**src/rtl/mem_arbiter_pkg.sv**
```systemverilog
// Shared encodings for the two-master RAM arbiter:
// master ids, defaults, byte enables and bundles.
package mem_arbiter_pkg;

  localparam logic MID_CPU = 1'b0;
  localparam logic MID_DMA = 1'b1;

  localparam int RD_LATENCY_DEF = 1;
  localparam int MAX_BURST_DEF  = 4;

  localparam logic [1:0] BE_LO   = 2'b01;
  localparam logic [1:0] BE_HI   = 2'b10;
  localparam logic [1:0] BE_WORD = 2'b11;

  typedef struct packed {
    logic v;
    logic id;
  } tag_t;

  typedef struct packed {
    logic [15:0] addr;
    logic [15:0] wdata;
    logic        we;
    logic [1:0]  be;
  } req_t;

  typedef enum logic [1:0] {
    WIN_NONE,
    WIN_M0,
    WIN_M1
  } win_e;

endpackage

```
**src/rtl/mem_arbiter_if.sv**
```systemverilog
// Master request/response bundle plus the shared RAM
// port of the arbiter.
interface mem_arbiter_if;

  logic        m0_req;
  logic [15:0] m0_addr;
  logic [15:0] m0_wdata;
  logic        m0_we;
  logic [1:0]  m0_be;
  logic        m0_gnt;
  logic        m0_rvalid;

  logic        m1_req;
  logic [15:0] m1_addr;
  logic [15:0] m1_wdata;
  logic        m1_we;
  logic [1:0]  m1_be;
  logic        m1_gnt;
  logic        m1_rvalid;

  logic [15:0] rdata;
  logic [15:0] ram_addr;
  logic [15:0] ram_in;
  logic        ram_we;
  logic [1:0]  ram_be;
  logic [15:0] ram_out;

  modport slave (
    input  m0_req, m0_addr, m0_wdata,
    input  m0_we, m0_be,
    output m0_gnt, m0_rvalid,
    input  m1_req, m1_addr, m1_wdata,
    input  m1_we, m1_be,
    output m1_gnt, m1_rvalid,
    output rdata,
    output ram_addr, ram_in,
    output ram_we, ram_be,
    input  ram_out
  );

  modport master (
    output m0_req, m0_addr, m0_wdata,
    output m0_we, m0_be,
    input  m0_gnt, m0_rvalid,
    output m1_req, m1_addr, m1_wdata,
    output m1_we, m1_be,
    input  m1_gnt, m1_rvalid,
    input  rdata,
    input  ram_addr, ram_in,
    input  ram_we, ram_be,
    output ram_out
  );

endinterface

```
**src/rtl/mem_arbiter_tag_pipe.sv**
```systemverilog
// Fixed-depth shift register of read tags {valid, id}
// that times each read return to the RAM latency.
module tag_pipe
  import mem_arbiter_pkg::*;
#(
  parameter int DEPTH = 2
) (
  input  logic clk,
  input  logic rst_n,
  input  tag_t tag_i,
  output tag_t tag_o
);

  tag_t pipe_q [DEPTH];

  always_ff @(posedge clk or negedge rst_n) begin
    if (!rst_n) begin
      for (int i = 0; i < DEPTH; i++) begin
        pipe_q[i] <= '0;
      end
    end else begin
      pipe_q[0] <= tag_i;
      for (int i = 1; i < DEPTH; i++) begin
        pipe_q[i] <= pipe_q[i-1];
      end
    end
  end

  assign tag_o = pipe_q[DEPTH-1];

endmodule

```
**src/rtl/mem_arbiter.sv**
```systemverilog
// Two-master RAM arbiter: CPU-first priority with a
// starvation limit, registered RAM port, tagged reads.
module mem_arbiter
  import mem_arbiter_pkg::*;
#(
  parameter int RD_LATENCY = RD_LATENCY_DEF,
  parameter int MAX_BURST  = MAX_BURST_DEF
) (
  input logic          clk,
  input logic          reset,
  mem_arbiter_if.slave bus
);

  localparam logic [3:0] BURST = 4'(MAX_BURST);

  req_t        m0;
  req_t        m1;
  req_t        win;
  win_e        win_sel;
  logic        contested;
  logic        forced;

  logic [3:0]  starve_q;
  logic [3:0]  starve_d;
  logic [15:0] addr_q;
  logic [15:0] addr_d;
  logic [15:0] wdata_q;
  logic [15:0] wdata_d;
  logic        we_q;
  logic        we_d;
  logic [1:0]  be_q;
  logic [1:0]  be_d;

  tag_t        tag_in;
  tag_t        tag_out;

  assign m0 = '{
    addr:  bus.m0_addr,
    wdata: bus.m0_wdata,
    we:    bus.m0_we,
    be:    bus.m0_be
  };

  assign m1 = '{
    addr:  bus.m1_addr,
    wdata: bus.m1_wdata,
    we:    bus.m1_we,
    be:    bus.m1_be
  };

  assign contested = bus.m0_req & bus.m1_req;
  assign forced    = (starve_q == BURST);

  // No grant while reset is held; grants resume the
  // first cycle reset is released.
  always_comb begin
    win_sel = WIN_NONE;
    unique case (1'b1)
      reset && contested && forced:
        win_sel = WIN_M1;
      reset && contested && !forced:
        win_sel = WIN_M0;
      reset && bus.m0_req && !bus.m1_req:
        win_sel = WIN_M0;
      reset && bus.m1_req && !bus.m0_req:
        win_sel = WIN_M1;
      default:
        win_sel = WIN_NONE;
    endcase
  end

  always_comb begin
    win = '0;
    if (win_sel == WIN_M0) begin
      win = m0;
    end else if (win_sel == WIN_M1) begin
      win = m1;
    end
  end

  always_comb begin
    starve_d = starve_q;
    if (win_sel == WIN_M1) begin
      starve_d = '0;
    end else if (contested &&
                 win_sel == WIN_M0 &&
                 starve_q < BURST) begin
      starve_d = starve_q + 4'd1;
    end
  end

  // Port fields hold between grants; only the write
  // strobe falls back to idle.
  always_comb begin
    addr_d  = addr_q;
    wdata_d = wdata_q;
    be_d    = be_q;
    we_d    = 1'b0;
    if (win_sel != WIN_NONE) begin
      addr_d  = win.addr;
      wdata_d = win.wdata;
      be_d    = win.be;
      we_d    = win.we;
    end
  end

  always_ff @(posedge clk or negedge reset) begin
    if (!reset) begin
      starve_q <= '0;
      addr_q   <= '0;
      wdata_q  <= '0;
      we_q     <= 1'b0;
      be_q     <= '0;
    end else begin
      starve_q <= starve_d;
      addr_q   <= addr_d;
      wdata_q  <= wdata_d;
      we_q     <= we_d;
      be_q     <= be_d;
    end
  end

  always_comb begin
    tag_in    = '0;
    tag_in.v  = (win_sel != WIN_NONE) && !win.we;
    tag_in.id = (win_sel == WIN_M1) ? MID_DMA
                                    : MID_CPU;
  end

  tag_pipe #(
    .DEPTH (RD_LATENCY + 1)
  ) u_tag_pipe (
    .clk   (clk),
    .rst_n (reset),
    .tag_i (tag_in),
    .tag_o (tag_out)
  );

  assign bus.m0_gnt    = (win_sel == WIN_M0);
  assign bus.m1_gnt    = (win_sel == WIN_M1);
  assign bus.m0_rvalid = tag_out.v &&
                         (tag_out.id == MID_CPU);
  assign bus.m1_rvalid = tag_out.v &&
                         (tag_out.id == MID_DMA);
  assign bus.rdata     = bus.ram_out;
  assign bus.ram_addr  = addr_q;
  assign bus.ram_in    = wdata_q;
  assign bus.ram_we    = we_q;
  assign bus.ram_be    = be_q;

endmodule

```
**src/flat_wrapper.sv**
```systemverilog
// flat-port wrapper written by rule: the top's interface ports become plain ports
module mem_arbiter_flat import mem_arbiter_pkg::*;
#(
  parameter int RD_LATENCY = RD_LATENCY_DEF,
  parameter int MAX_BURST  = MAX_BURST_DEF
)
  (clk, reset, bus_m0_req, bus_m0_addr, bus_m0_wdata, bus_m0_we, bus_m0_be, bus_m0_gnt, bus_m0_rvalid, bus_m1_req, bus_m1_addr, bus_m1_wdata, bus_m1_we, bus_m1_be, bus_m1_gnt, bus_m1_rvalid, bus_rdata, bus_ram_addr, bus_ram_in, bus_ram_we, bus_ram_be, bus_ram_out);
  mem_arbiter_if bus_i ();
  input logic clk;
  input logic reset;
  input wire logic [$bits(bus_i.m0_req)-1:0] bus_m0_req;
  input wire logic [$bits(bus_i.m0_addr)-1:0] bus_m0_addr;
  input wire logic [$bits(bus_i.m0_wdata)-1:0] bus_m0_wdata;
  input wire logic [$bits(bus_i.m0_we)-1:0] bus_m0_we;
  input wire logic [$bits(bus_i.m0_be)-1:0] bus_m0_be;
  output wire logic [$bits(bus_i.m0_gnt)-1:0] bus_m0_gnt;
  output wire logic [$bits(bus_i.m0_rvalid)-1:0] bus_m0_rvalid;
  input wire logic [$bits(bus_i.m1_req)-1:0] bus_m1_req;
  input wire logic [$bits(bus_i.m1_addr)-1:0] bus_m1_addr;
  input wire logic [$bits(bus_i.m1_wdata)-1:0] bus_m1_wdata;
  input wire logic [$bits(bus_i.m1_we)-1:0] bus_m1_we;
  input wire logic [$bits(bus_i.m1_be)-1:0] bus_m1_be;
  output wire logic [$bits(bus_i.m1_gnt)-1:0] bus_m1_gnt;
  output wire logic [$bits(bus_i.m1_rvalid)-1:0] bus_m1_rvalid;
  output wire logic [$bits(bus_i.rdata)-1:0] bus_rdata;
  output wire logic [$bits(bus_i.ram_addr)-1:0] bus_ram_addr;
  output wire logic [$bits(bus_i.ram_in)-1:0] bus_ram_in;
  output wire logic [$bits(bus_i.ram_we)-1:0] bus_ram_we;
  output wire logic [$bits(bus_i.ram_be)-1:0] bus_ram_be;
  input wire logic [$bits(bus_i.ram_out)-1:0] bus_ram_out;
  assign bus_i.m0_req = bus_m0_req;
  assign bus_i.m0_addr = bus_m0_addr;
  assign bus_i.m0_wdata = bus_m0_wdata;
  assign bus_i.m0_we = bus_m0_we;
  assign bus_i.m0_be = bus_m0_be;
  assign bus_m0_gnt = bus_i.m0_gnt;
  assign bus_m0_rvalid = bus_i.m0_rvalid;
  assign bus_i.m1_req = bus_m1_req;
  assign bus_i.m1_addr = bus_m1_addr;
  assign bus_i.m1_wdata = bus_m1_wdata;
  assign bus_i.m1_we = bus_m1_we;
  assign bus_i.m1_be = bus_m1_be;
  assign bus_m1_gnt = bus_i.m1_gnt;
  assign bus_m1_rvalid = bus_i.m1_rvalid;
  assign bus_rdata = bus_i.rdata;
  assign bus_ram_addr = bus_i.ram_addr;
  assign bus_ram_in = bus_i.ram_in;
  assign bus_ram_we = bus_i.ram_we;
  assign bus_ram_be = bus_i.ram_be;
  assign bus_i.ram_out = bus_ram_out;
  mem_arbiter #(.RD_LATENCY(RD_LATENCY), .MAX_BURST(MAX_BURST)) u_core (.clk(clk), .reset(reset), .bus(bus_i));
endmodule
```
**config.mk**
```make
export PLATFORM = asap7
export DESIGN_NAME = mem_arbiter_flat
export DESIGN_NICKNAME = d
export VERILOG_FILES = /design/src/rtl/mem_arbiter_pkg.sv /design/src/rtl/mem_arbiter_if.sv /design/src/rtl/mem_arbiter_tag_pipe.sv /design/src/rtl/mem_arbiter.sv /design/src/flat_wrapper.sv
export SDC_FILE = /design/constraint.sdc
export NUM_CORES = 1
export LEC_CHECK = 0
export BUFFER_PORTS_ARGS = -buffer_cell BUFx2_ASAP7_75t_R
export CORE_ASPECT_RATIO = 0.75
export CORE_UTILIZATION = 35
export CORNER = BC
export CTS_BUF_LIST = BUFx8_ASAP7_75t_R
export CTS_CLUSTER_DIAMETER = 50
export DETAILED_ROUTE_END_ITERATION = 7
export GPL_TIMING_DRIVEN = 0
export MAX_ROUTING_LAYER = M5
export PLACE_DENSITY = 0.68
export REMOVE_ABC_BUFFERS = 1
export SETUP_SLACK_MARGIN = 20.0
export SKIP_CTS_REPAIR_TIMING = 1
export SLEW_MARGIN = 20
export SYNTH_ARGS = -nofsm -noshare
export SYNTH_HDL_FRONTEND = slang
export SYNTH_SLANG_ARGS = --single-unit
```
**constraint.sdc**
```tcl
# times in ps, capacitances in fF
create_clock -name clk -period 365 [get_ports clk]
set_clock_uncertainty 5 [all_clocks]
set_input_delay 18.25 -clock clk [delete_from_list [all_inputs] [get_ports clk]]
set_output_delay 18.25 -clock clk [all_outputs]
set_load 0.5 [all_outputs]
```
; Word-level counts from Yosys, hierarchy flattened
; Cells that the tools add are included.
[totals]
reg_bits = 43
latch_bits = 0
ramBits = 0
rom_bits = 0
inputBits = 90
elab_cells = 43
mem_count = 0
[classes]
n_addsub = 1
n_mul = 0
n_div = 0
n_lt_le_gt_ge = 1
eq_ne = 3
shifts = 0
mux = 7
n_bitwise = 2
n_reduce_logical = 20
[ops]
columns = cell, count
row1 = $mux W35, 2
row2 = $logic_and A1 B1 Y1, 12
row3 = $mux W4, 2
row4 = $add A4 B1 Y4 const B, 1
row5 = $eq A4 B3 Y1 const B, 1
row6 = $logic_not A1 Y1, 4
row7 = $lt A4 B3 Y1 const B, 1
row8 = $pmux W2 S2, 1
row9 = $reduce_bool A2 Y1, 2
row10 = $reduce_or A2 Y1, 2
row11 = $eq A2 B1 Y1 const B, 1
row12 = $eq A2 B2 Y1 const B, 1
row13 = $mux W1, 2
row14 = $and A1 B1 Y1, 1
row15 = $not A1 Y1, 1

; Logic depth before layout (Yosys ltp)
; Gate-level depths: netlist of the first run.
[logic_depth]
word_depth = 10
ltp_mapped = 7

; Cells and area by module
; Synthesis of the first run repeated with hierarchy kept, for this count alone.
[hier_totals]
cells_unflattened = 173
hier_area_um2 = 29.364
[modules_own_cells]
columns = module, instances, cells_per_inst, area_each_um2, seq_area_each_um2
row1 = mem_arbiter, 1, 162, 27.367, 14.784
row2 = tag_pipe, 1, 11, 1.997, 1.516

; Worst setup path after synthesis of the first run
; Ideal clock, no wire load.
[synth_path]
path_type = register to register
startpoint = reg u_core.starve_q[3]
endpoint = reg u_core.addr_q[13], in the netlist u_core.bus.ram_addr[13]
setup_time_ps = 14.8
arrival_ps = 151.0
t_required_ps = 345.2
path_slack_ps = 194.2
stages_incl_launch_ff = 8
path_cell_list = DFFASRHQNx1 -> NAND2x2 -> OA31x2 -> OR2x6 -> INVx4 -> BUFx12f -> BUFx12f -> AO221x2
[synth_between]
elab_chain_len = 8
elab_cells_between_ends = 12
[synth_lines]
columns = item, line
row1 = start: declaration, mem_arbiter.sv:23  ; logic [3:0] starve_q;
row2 = start signal: assignment, mem_arbiter.sv:115  ; starve_q <= starve_d;
row3 = $eq A4 B3 Y1 *, mem_arbiter.sv:52  ; assign forced = (starve_q == BURST);
row4 = $logic_not A1 Y1, mem_arbiter.sv:61  ; reset && contested && !forced:
row5 = $logic_and A1 B1 Y1, mem_arbiter.sv:61
row6 = $reduce_or A2 Y1 (no line), -
row7 = $pmux W2 S2 *, mem_arbiter.sv:58  ; unique case (1'b1)
row8 = $eq A2 B2 Y1 *, -
row9 = via bus_m1_gnt, flat_wrapper.sv:23  ; output wire logic [$bits(bus_i.m1_gnt)-1:0] bus_m1_gnt;
row10 = $mux W35 *, mem_arbiter.sv:76  ; end else if (win_sel == WIN_M1) begin
row11 = $mux W35 *, mem_arbiter.sv:74  ; if (win_sel == WIN_M0) begin
row12 = end signal: assignment, mem_arbiter.sv:116  ; addr_q <= addr_d;
row13 = end: declaration, mem_arbiter.sv:25  ; logic [15:0] addr_q;
; The timed path passes the listed nets; every way through them passes the cells marked *.
; A chain may end at the register's enable or synchronous reset.

; Worst setup path after layout of the first run
[layout_path]
startpoint = in reset
endpoint = reg u_core.wdata_q[15], in the netlist u_core.bus.ram_in[15]
[layout_between]
elab_chain_len = 7
elab_cells_between_ends = 15
[layout_lines]
columns = item, line
row1 = start: declaration, flat_wrapper.sv:10  ; input logic reset;
row2 = "$logic_and A1 B1 Y1, on equally long branches (2 in series)", -
row3 = $reduce_or A2 Y1 (no line), -
row4 = $pmux W2 S2 *, mem_arbiter.sv:58
row5 = $eq A2 B2 Y1, mem_arbiter.sv:76
row6 = $mux W35, mem_arbiter.sv:76
row7 = $mux W35, mem_arbiter.sv:74
row8 = end signal: assignment, mem_arbiter.sv:117  ; wdata_q <= wdata_d;
row9 = end: declaration, mem_arbiter.sv:27  ; logic [15:0] wdata_q;
; Mark *: on every way between the ends. The rest lies on a longest branch, timed or not.

==> results of run 1 <==
[stage by stage]
stage / area (sq um) / total power, W / utilization [%] / worst slack, ps / hold slack (ps)
CTS: 41.39 / 0.0004987 / 48.70 / 132.5 / -13.73
global placement: 40.12 / 0.0003519 / 47.21 / 95.28 / 25.26
global route: 46.64 / 0.0005476 / 54.88 / 98.66 / 0.4955
detailed placement: 40.12 / 0.0003542 / 47.21 / 95.38 / 25.52
finish: 46.64 / 0.0005285 / 54.88 / 103.0 / -0.1938
floorplan: 30.27 / 0.0002930 / - / 189.2 / -3.654
[per-layer routing]
metal	wire length [um]	track usage (%)	vias to the layer above
M7	0	-	-
M4	109	5.257	78
M1	-	-	1015
M3	313	11.59	174
M6	0	-	0
M2	301	15.05	1365
M5	58	2.638	0
[cells by family after synthesis]
group                  count (synthesis)  share of synthesized area, %
AOI/OAI and AO/OA                     40                         19.12
buffers and inverters                 68                         14.73
other                                  1                        0.1403
and+or+nand+nor                       47                         13.74
DFF                                   43                         52.27
[worst max path at each step]
stage	slack (ps)	start	endpoint
2_1_floorplan	189	u_core.starve_q[3]	u_core.bus.ram_addr[13]
3_3_place_gp	95	reset	u_core.bus.ram_in[15]
3_5_place_dp	95	reset	u_core.bus.ram_be[1]
4_1_cts	132	reset	u_core.bus.ram_in[15]
5_1_grt	99	reset	u_core.bus.ram_in[0]
6_report	103	reset	u_core.bus.ram_in[15]
[flip-flops by register name (all words and copies together), names as in the netlist]
register	count
u_core.bus.ram_addr	16
u_core.starve_q	4
u_core.u_tag_pipe.tag_o	2
u_core.bus.ram_in	16
u_core.bus.ram_be	2
u_core.bus.ram_we	1
u_core.u_tag_pipe.pipe_q	2
[Yosys cell counts, drive strengths merged]
| cell | number | area share (%) |
|---|---|---|
| AO22 | 1 | 0.42 |
| DFFASRHQN | 43 | 52 |
| TIEHI | 1 | 0.14 |
| AND3 | 3 | 0.89 |
| OR3 | 1 | 0.28 |
| AOI21 | 1 | 0.37 |
| BUF | 27 | 8.8 |
| NAND2 | 4 | 1.3 |
| AOI221 | 1 | 0.65 |
| AO222 | 1 | 0.56 |
| AO221 | 33 | 16 |
| AND2 | 34 | 9.5 |
| NOR2 | 2 | 0.56 |
| OA31 | 1 | 0.70 |
| OAI21 | 2 | 0.75 |
| OR2 | 2 | 0.84 |
| OR4 | 1 | 0.33 |
| INV | 41 | 5.9 |
[critical path, cell delays in order]
cell and delay (ps):
BUFx2_ASAP7_75t_R 58, OAI21x1_ASAP7_75t_R 104, AND2x2_ASAP7_75t_R 39, AO221x2_ASAP7_75t_R 25
BUFx2_ASAP7_75t_R 14
[cell type report]
cell class	count	area, sq um
flip-flops and latches	43	16.30
fillers	456	38.35
tie cells	43	1.881
clock inverters	1	0.04374
multi-input cells	87	10.25
repair buffers	184	13.41
well taps	58	1.691
inverters	41	1.837
clock buffers	7	1.225
[report_power, final]
group	leakage, nW	internal, W	switching [W]
sequential	4.88	0.000185	0.0000168
combinational	14.9	0.000111	0.0000718
clock	1.08	0.0000871	0.0000568
==> flow_metrics.py, run 1 <==
metrics = {
    "setup_path": {
        "worstPathRequired_ps": 392,
        "timing.rr.start": "u_core.starve_q[1]",
        "depth_of_the_most_critical_reg_to_reg_path": 5,
        "setup_slack_reg_to_reg_ps": 154,
        "end_kind": "flip-flop",
        "setup.worst_path.start_class": "input port",
        "worstPathMaxFanout": 46,
        "crit-reg2reg-capture": "u_core.bus.ram_be[1]",
        "cp.arrival_ps": 289,
        "criticalPathCategory": "input port to flip-flop",
    },
    "clocking": {
        "clk_transition_reported_paths_ps": 13,
        "cts_sinks": 43,
        "clock-root-buffer": "BUFx8_ASAP7_75t_R",
        "cts_tree": "done",
        "htree_num_levels": 2,
        "skew_pair_late_insertion_delay_ps": 36,
        "cts_made_buffers": 5,
        "max-clock-path-buffers": 2,
    },
    "die": {
        "initial_core_util_pct": 36.70,
        "design.portCount": 145,
        "floorplan.die.width_um": 12.90,
        "floorplan.die.height_um": 10.17,
        "core-area_sq_um": 84.99,
        "core.rowCount": 29,
        "die-area_sq_um": 131.2,
    },
    "finish": {
        "diodes": 0,
        "mostFrequentLayoutCell": "BUFx2_ASAP7_75t_R",
        "most-common-layout-cells": "BUFx2_ASAP7_75t_R (184), DFFASRHQNx1_ASAP7_75t_R (43), TIEHIx1_ASAP7_75t_R (43), INVx1_ASAP7_75t_R (41), AND2x2_ASAP7_75t_R (34)",
        "final_layout_size_suffix_gt1_share_pct": 58.37,
        "area_growth_pct": 49.55,
        "final-instance-count-excl-fill": 464,
        "finish.net_count": 495,
    },
    "synthesis": {
        "yosys.cell_types.count": 25,
        "synth_sequential_area_ratio_pct": 52.27,
        "post_synth_inst_count": 199,
        "ys_ff_latch": 43,
        "ys_warn_count": 1,
        "synth_area_per_cell_sq_um": 0.1567,
        "mappedNetlistArea_sq_um": 31.19,
    },
    "global_route": {
        "gr-total-overflow": 0,
        "grt_pass1_wl_um": 1163,
        "first_global_vias": 2381,
        "grt_max_degree": 47,
        "grt_usage_pct": 9.023,
    },
    "sta": {
        "maxSlewViolCount": 0,
        "worst_slew_margin_rel_pct": 45.68,
        "finalSetupViolCount": 0,
        "rsz0062_at_grt": "false",
        "holdWs_ps": -0.1938,
        "post-route-min-period_ps": 262.0,
        "hold_viol": 1,
        "worst-slew-pin-transition_ps": 173.8,
        "tns_ps": 0,
        "achievable-frequency_mhz": 3816,
        "post-route-period-util_pct": 71.79,
    },
    "drt": {
        "detailroute.via_count": 2632,
        "drt-total-wl_um": 782,
        "drt_iter0_markers": 114,
        "drtPass1Iterations": 4,
        "wire_per_inst_um": 1.685,
        "detail_route.vias_per_cell": 5.672,
        "detail-route-antenna-nets": 0,
        "route.detailed.drc": 0,
    },
    "hold_path": {
        "timing.hold.worst.class": "input port to async pin",
    },
    "outcome": {
        "outcome": "finished, violations left",
        "failed_checks": "hold timing",
    },
    "flow_run": {
        "cap_violations": 0,
    },
    "power": {
        "peakVddDrop_v": 0.003575,
        "cellLeakagePower_nw": 20.90,
        "power.density_nw_per_um2": 11330,
    },
    "place": {
        "post-place-cells": 384,
        "hpwlAfterDp_um": 534.4,
        "globalplace.congestion": 0.5884,
        "io_buffer_count": 112,
    },
}
Note: power is estimated with default switching activity, not from simulation.
==> run 2: changes to the inputs <==
--- a/config.mk
+++ b/config.mk
@@ -14,7 +14,7 @@
 export DETAILED_ROUTE_END_ITERATION = 7
 export GPL_TIMING_DRIVEN = 0
 export MAX_ROUTING_LAYER = M5
-export PLACE_DENSITY = 0.68
+export PLACE_DENSITY = 0.71
 export REMOVE_ABC_BUFFERS = 1
 export SETUP_SLACK_MARGIN = 20.0
 export SKIP_CTS_REPAIR_TIMING = 1
==> constraint.sdc (replaced) <==
# times in ps, capacitances in fF
create_clock -name clk -period 230 [get_ports clk]
set_clock_uncertainty 5 [all_clocks]
set_input_delay 11.5 -clock clk [delete_from_list [all_inputs] [get_ports clk]]
set_output_delay 11.5 -clock clk [all_outputs]
set_load 0.5 [all_outputs]
==> flow_metrics.py, run 2 (synthesis results as in run 1) <==
metrics = {
    "setup_path": {
        "depth_of_the_most_critical_reg_to_reg_path": 5,
        "end_kind": "output pin",
        "criticalPathCategory": "flip-flop to output pin",
        "crit-reg2reg-capture": "u_core.bus.ram_addr[14]",
        "setup_slack_reg_to_reg_ps": 38,
        "timing.rr.start": "u_core.starve_q[1]",
        "worstPathMaxFanout": 37,
        "worstPathRequired_ps": 214,
        "cp.arrival_ps": 191,
        "setup.worst_path.start_class": "flip-flop",
    },
    "place": {
        "io_buffer_count": 112,
        "placedInstanceArea_sq_um": 40.12,
        "place_worst_setup_slack_ps": -33.66,
        "hpwlAfterDp_um": 528.7,
        "globalplace.congestion": 0.5680,
    },
    "flow_run": {
        "cap_violations": 0,
    },
    "finish": {
        "diodes": 0,
        "area_growth_pct": 57.08,
        "final_layout_size_suffix_gt1_share_pct": 61.19,
        "finish.net_count": 527,
        "most-common-layout-cells": "BUFx2_ASAP7_75t_R (212), DFFASRHQNx1_ASAP7_75t_R (43), TIEHIx1_ASAP7_75t_R (43), INVx1_ASAP7_75t_R (41), AND2x2_ASAP7_75t_R (34)",
        "mostFrequentLayoutCell": "BUFx2_ASAP7_75t_R",
        "finish.instance_area_sq_um": 48.99,
    },
    "global_route": {
        "gr-total-overflow": 0,
        "grt_pass1_wl_um": 1125,
        "grt_max_degree": 47,
        "first_global_vias": 2318,
        "grt_usage_pct": 8.818,
    },
    "clocking": {
        "max-clock-path-buffers": 2,
        "clock-root-buffer": "BUFx8_ASAP7_75t_R",
        "cts_tree": "done",
        "htree_num_levels": 2,
        "clk_transition_reported_paths_ps": 13,
        "cts_made_buffers": 5,
        "cts_sinks": 43,
        "skew_pair_late_insertion_delay_ps": 36,
    },
    "sta": {
        "layout_setup_ws_ps": 22.19,
        "post-route-min-period_ps": 207.8,
        "achievable-frequency_mhz": 4812,
        "hold_viol": 73,
        "rsz0062_at_grt": "true",
        "worst_slew_margin_rel_pct": 64.65,
        "holdWs_ps": -15.94,
        "worst-slew-pin-transition_ps": 113.1,
        "maxSlewViolCount": 0,
        "post-route-period-util_pct": 90.35,
        "finalSetupViolCount": 0,
    },
    "drt": {
        "detail-route-antenna-nets": 0,
        "detailroute.via_count": 2811,
        "route.detailed.drc": 0,
        "drt_iter0_markers": 92,
        "drt-total-wl_um": 841,
        "detail_route.vias_per_cell": 5.667,
        "wire_per_inst_um": 1.696,
        "drtPass1Iterations": 4,
    },
    "die": {
        "design.portCount": 145,
        "core-area_sq_um": 84.99,
        "initial_core_util_pct": 36.70,
        "floorplan.die.height_um": 10.17,
        "die-area_sq_um": 131.2,
        "core.rowCount": 29,
        "floorplan.die.width_um": 12.90,
    },
    "power": {
        "cellLeakagePower_nw": 22.46,
        "power.density_nw_per_um2": 16760,
        "peakVddDrop_v": 0.005694,
    },
    "outcome": {
        "failed_checks": "hold timing",
        "outcome": "finished, violations left",
    },
    "hold_path": {
        "timing.hold.worst.class": "input port to async pin",
    },
}
==> run 2: cell types whose count changed in the layout (fill, tap and decap cells not counted), sizes merged <==
cell / change
BUF: +29
INV: +2
OAI21: +1
==> run 2: metrics by stage <==
step	power [W]	cells	TNS, ps	hold WS (ps)	util [%]
finish	0.0008210	496	0	-15.94	57.64
global route	0.0008496	496	0	-13.01	57.64
CTS	0.0007620	392	0	-20.92	48.46
detailed placement	0.0005614	384	-1029	18.04	47.21
global placement	0.0005580	384	-894.7	18.04	47.21
floorplan	0.0004649	214	0	-10.40	-
==> run 2: worst max-delay path by stage <==
| stage | startpoint | to | slack, ps | cells past startpoint |
|---|---|---|---|---|
| floorplan | u_core.starve_q[3] | u_core.bus.ram_addr[13] | 54 | 4 |
| global placement | reset | u_core.bus.ram_be[1] | -30 | 4 |
| detailed placement | reset | u_core.bus.ram_be[1] | -34 | 4 |
| CTS | reset | u_core.bus.ram_in[0] | 3 | 4 |
| global route | u_core.starve_q[1] | bus_m0_gnt | 17 | 4 |
| finish | u_core.starve_q[1] | bus_m0_gnt | 22 | 4 |
==> run 2: layout make-up <==
type / instances / area [sq um]
fill: 432 / 36.00
sequential: 43 / 16.30
timing repair buffer: 215 / 15.72
multi-input combinational: 88 / 10.47
tie: 43 / 1.881
inverter: 41 / 1.866
tap: 58 / 1.691
clock buffer: 5 / 0.8748
clock inverter: 3 / 0.1895
==> run 2: worst max-delay path, stage by stage, from the launching register on <==
cell,delay (ps)
DFFASRHQNx1_ASAP7_75t_R,53
NAND2x2_ASAP7_75t_R,10
OR4x1_ASAP7_75t_R,28
AND3x4_ASAP7_75t_R,36
BUFx2_ASAP7_75t_R,23
==> run 2: per-layer routing <==
metal	share of wire, %	GRT usage [%]	routed length, um
M3	43	11.20	363
M6	0	-	0
M2	36	15.12	303
M4	14	4.707	118
M5	6.5	2.736	55
M7	0	-	0
==> run 2: report_power, final <==
group	leakage [nW]	internal, W	switching, W	total (W)
Combinational	16.7	0.000184	0.000119	0.000302
Clock	0.875	0.000104	0.0000959	0.000200
Sequential	4.88	0.000293	0.0000264	0.000319
Total	22.5	0.000580	0.000241	0.000821
==> run 3: changes to the inputs <==
--- a/config.mk
+++ b/config.mk
@@ -5,16 +5,16 @@
 export SDC_FILE = /design/constraint.sdc
 export NUM_CORES = 1
 export LEC_CHECK = 0
-export BUFFER_PORTS_ARGS = -buffer_cell BUFx2_ASAP7_75t_R
 export CORE_ASPECT_RATIO = 0.75
 export CORE_UTILIZATION = 35
 export CORNER = BC
 export CTS_BUF_LIST = BUFx8_ASAP7_75t_R
 export CTS_CLUSTER_DIAMETER = 50
 export DETAILED_ROUTE_END_ITERATION = 7
+export DONT_BUFFER_PORTS = 1
 export GPL_TIMING_DRIVEN = 0
 export MAX_ROUTING_LAYER = M5
-export PLACE_DENSITY = 0.71
+export PLACE_DENSITY = 0.55
 export REMOVE_ABC_BUFFERS = 1
 export SETUP_SLACK_MARGIN = 20.0
 export SKIP_CTS_REPAIR_TIMING = 1
==> flow_metrics.py, run 3 (synthesis results as in run 1) <==
metrics = {
    "clocking": {
        "cts_tree": "done",
        "cts_made_buffers": 5,
        "skew_pair_late_insertion_delay_ps": 36,
        "clock-root-buffer": "BUFx8_ASAP7_75t_R",
        "clk_transition_reported_paths_ps": 13,
        "cts_sinks": 43,
        "max-clock-path-buffers": 2,
        "htree_num_levels": 2,
    },
    "setup_path": {
        "crit_end": "u_core.bus.ram_be[1]",
        "depth_of_the_most_critical_reg_to_reg_path": 4,
        "cell_count_along_the_critical_path": 4,
        "worstPathRequired_ps": 248,
        "timing.rr.start": "u_core.starve_q[1]",
        "end_kind": "flip-flop",
        "setup.worst_path.start": "u_core.starve_q[1]",
        "cp.arrival_ps": 218,
        "critPathMaxStageDelay_ps": 55,
        "criticalPathCategory": "flip-flop to flip-flop",
        "worstPathMaxFanout": 37,
        "path_cells": "NAND2x2 > OR4x1 > AND3x2 > AO221x2",
        "crit-reg2reg-capture": "u_core.bus.ram_be[1]",
        "timing.critical_path.slowest_stage_cell": "AND3x2_ASAP7_75t_R",
        "setup.worst_path.start_class": "flip-flop",
        "critical_path_buf_inv_count": 0,
        "setup_slack_reg_to_reg_ps": 29,
        "worst_path_top_cell_family_by_delay": "simple AND/OR/NAND/NOR gates",
    },
    "finish": {
        "area_growth_pct": 30.39,
        "mostFrequentLayoutCell": "BUFx2_ASAP7_75t_R",
        "diodes": 0,
        "finish.net_count": 413,
        "finish.instance_area_sq_um": 40.66,
        "fillers": 401,
        "final_layout_size_suffix_gt1_share_pct": 47.84,
        "most-common-layout-cells": "BUFx2_ASAP7_75t_R (102), DFFASRHQNx1_ASAP7_75t_R (43), TIEHIx1_ASAP7_75t_R (43), INVx1_ASAP7_75t_R (41), AND2x2_ASAP7_75t_R (34)",
    },
    "power": {
        "peakVddDrop_v": 0.005942,
        "cellLeakagePower_nw": 17.40,
        "power.density_nw_per_um2": 18590,
    },
    "drt": {
        "detail_route.vias_per_cell": 6.319,
        "detail-route-antenna-nets": 0,
        "drt-m2-wl_um": 289,
        "detailroute.wirelength.m3_um": 304,
        "wl_m4_um": 147,
        "drtPass1Iterations": 4,
        "detailroute.via_count": 2414,
        "drt_iter0_markers": 106,
        "wire_per_inst_um": 2.105,
        "drt-total-wl_um": 804,
        "route.detailed.drc": 0,
    },
    "sta": {
        "hold_viol": 34,
        "tns_ps": 0,
        "post-route-min-period_ps": 200.5,
        "maxSlewViolCount": 0,
        "post-route-period-util_pct": 87.19,
        "rsz0062_at_grt": "false",
        "achievable-frequency_mhz": 4987,
        "finalSetupViolCount": 0,
        "worst_slew_margin_rel_pct": 46.17,
        "holdWs_ps": -15.39,
        "worst-slew-pin-transition_ps": 172.3,
    },
    "hold_path": {
        "timing.hold.worst.class": "input port to flip-flop",
        "timing.hold.worst_path_depth": 2,
    },
    "global_route": {
        "grt_pass1_wl_um": 947,
        "gr-total-overflow": 0,
        "grt_usage_pct": 7.638,
        "grt_max_degree": 47,
        "first_global_vias": 1810,
    },
    "flow_run": {
        "cap_violations": 0,
    },
    "die": {
        "initial_core_util_pct": 36.70,
        "core.rowCount": 29,
        "die-area_sq_um": 131.2,
        "floorplan.die.width_um": 12.90,
        "core-area_sq_um": 84.99,
        "design.portCount": 145,
        "floorplan.die.height_um": 10.17,
    },
    "place": {
        "globalplace.congestion": 0.5735,
        "placedInstanceArea_sq_um": 31.96,
        "hpwlAfterDp_um": 465.7,
        "io_buffer_count": 0,
    },
    "outcome": {
        "failed_checks": "hold timing",
        "outcome": "finished, violations left",
    },
}
run 3: power by group:
part	total, W	switching (W)	leakage, nW	internal (W)
sequential	0.000319	0.0000265	4.88	0.000293
clock	0.000230	0.0000912	1.08	0.000138
combinational	0.000207	0.0000956	11.4	0.000111
run 3: layer usage:
layer	part of all wire, %	up-vias	track usage, %
M5	7.7	0	2.573
M3	38	224	8.483
M2	36	1251	12.94
M4	18	88	5.593
M1	-	851	-
M7	0	-	-
M6	0	0	-
run 3: cell type report:
class | count | area [sq um] | area share (%)
clock buffer | 7 | 1.225 | 3.012
timing repair buffer | 102 | 7.436 | 18.29
inverter | 41 | 1.837 | 4.518
tap | 58 | 1.691 | 4.159
sequential | 43 | 16.30 | 40.09
tie | 43 | 1.881 | 4.625
multi-input combinational | 87 | 10.25 | 25.21
clock inverter | 1 | 0.04374 | 0.1076
run 3: metrics by stage:
stage                     hold WS [ps]  instances  setup slack (ps)  utilization [%]  total power [W]
final                           -15.39        382             29.47            47.85        0.0007560
after global routing            -16.27        382             25.53            47.85        0.0007802
after CTS                       -48.48        280             34.33            39.10        0.0007137
after detailed placement        -9.235        272             36.83            37.61        0.0004849
after global placement          -9.223        272             36.52            37.61        0.0004844
after floorplan                 -10.40        214             54.19                -        0.0004649
run 3: how the worst min path moves through the flow:
stage | startpoint | end | slack, ps
5_1_grt | bus_m1_addr[2] | u_core.bus.ram_addr[2] | -16
6_report | bus_m1_wdata[7] | u_core.bus.ram_in[7] | -15
3_3_place_gp | reset | u_core.u_tag_pipe.tag_o[0] | -9
2_1_floorplan | reset | u_core.bus.ram_addr[0] | -10
4_1_cts | reset | u_core.u_tag_pipe.tag_o[0] | -48
3_5_place_dp | reset | u_core.u_tag_pipe.tag_o[0] | -9
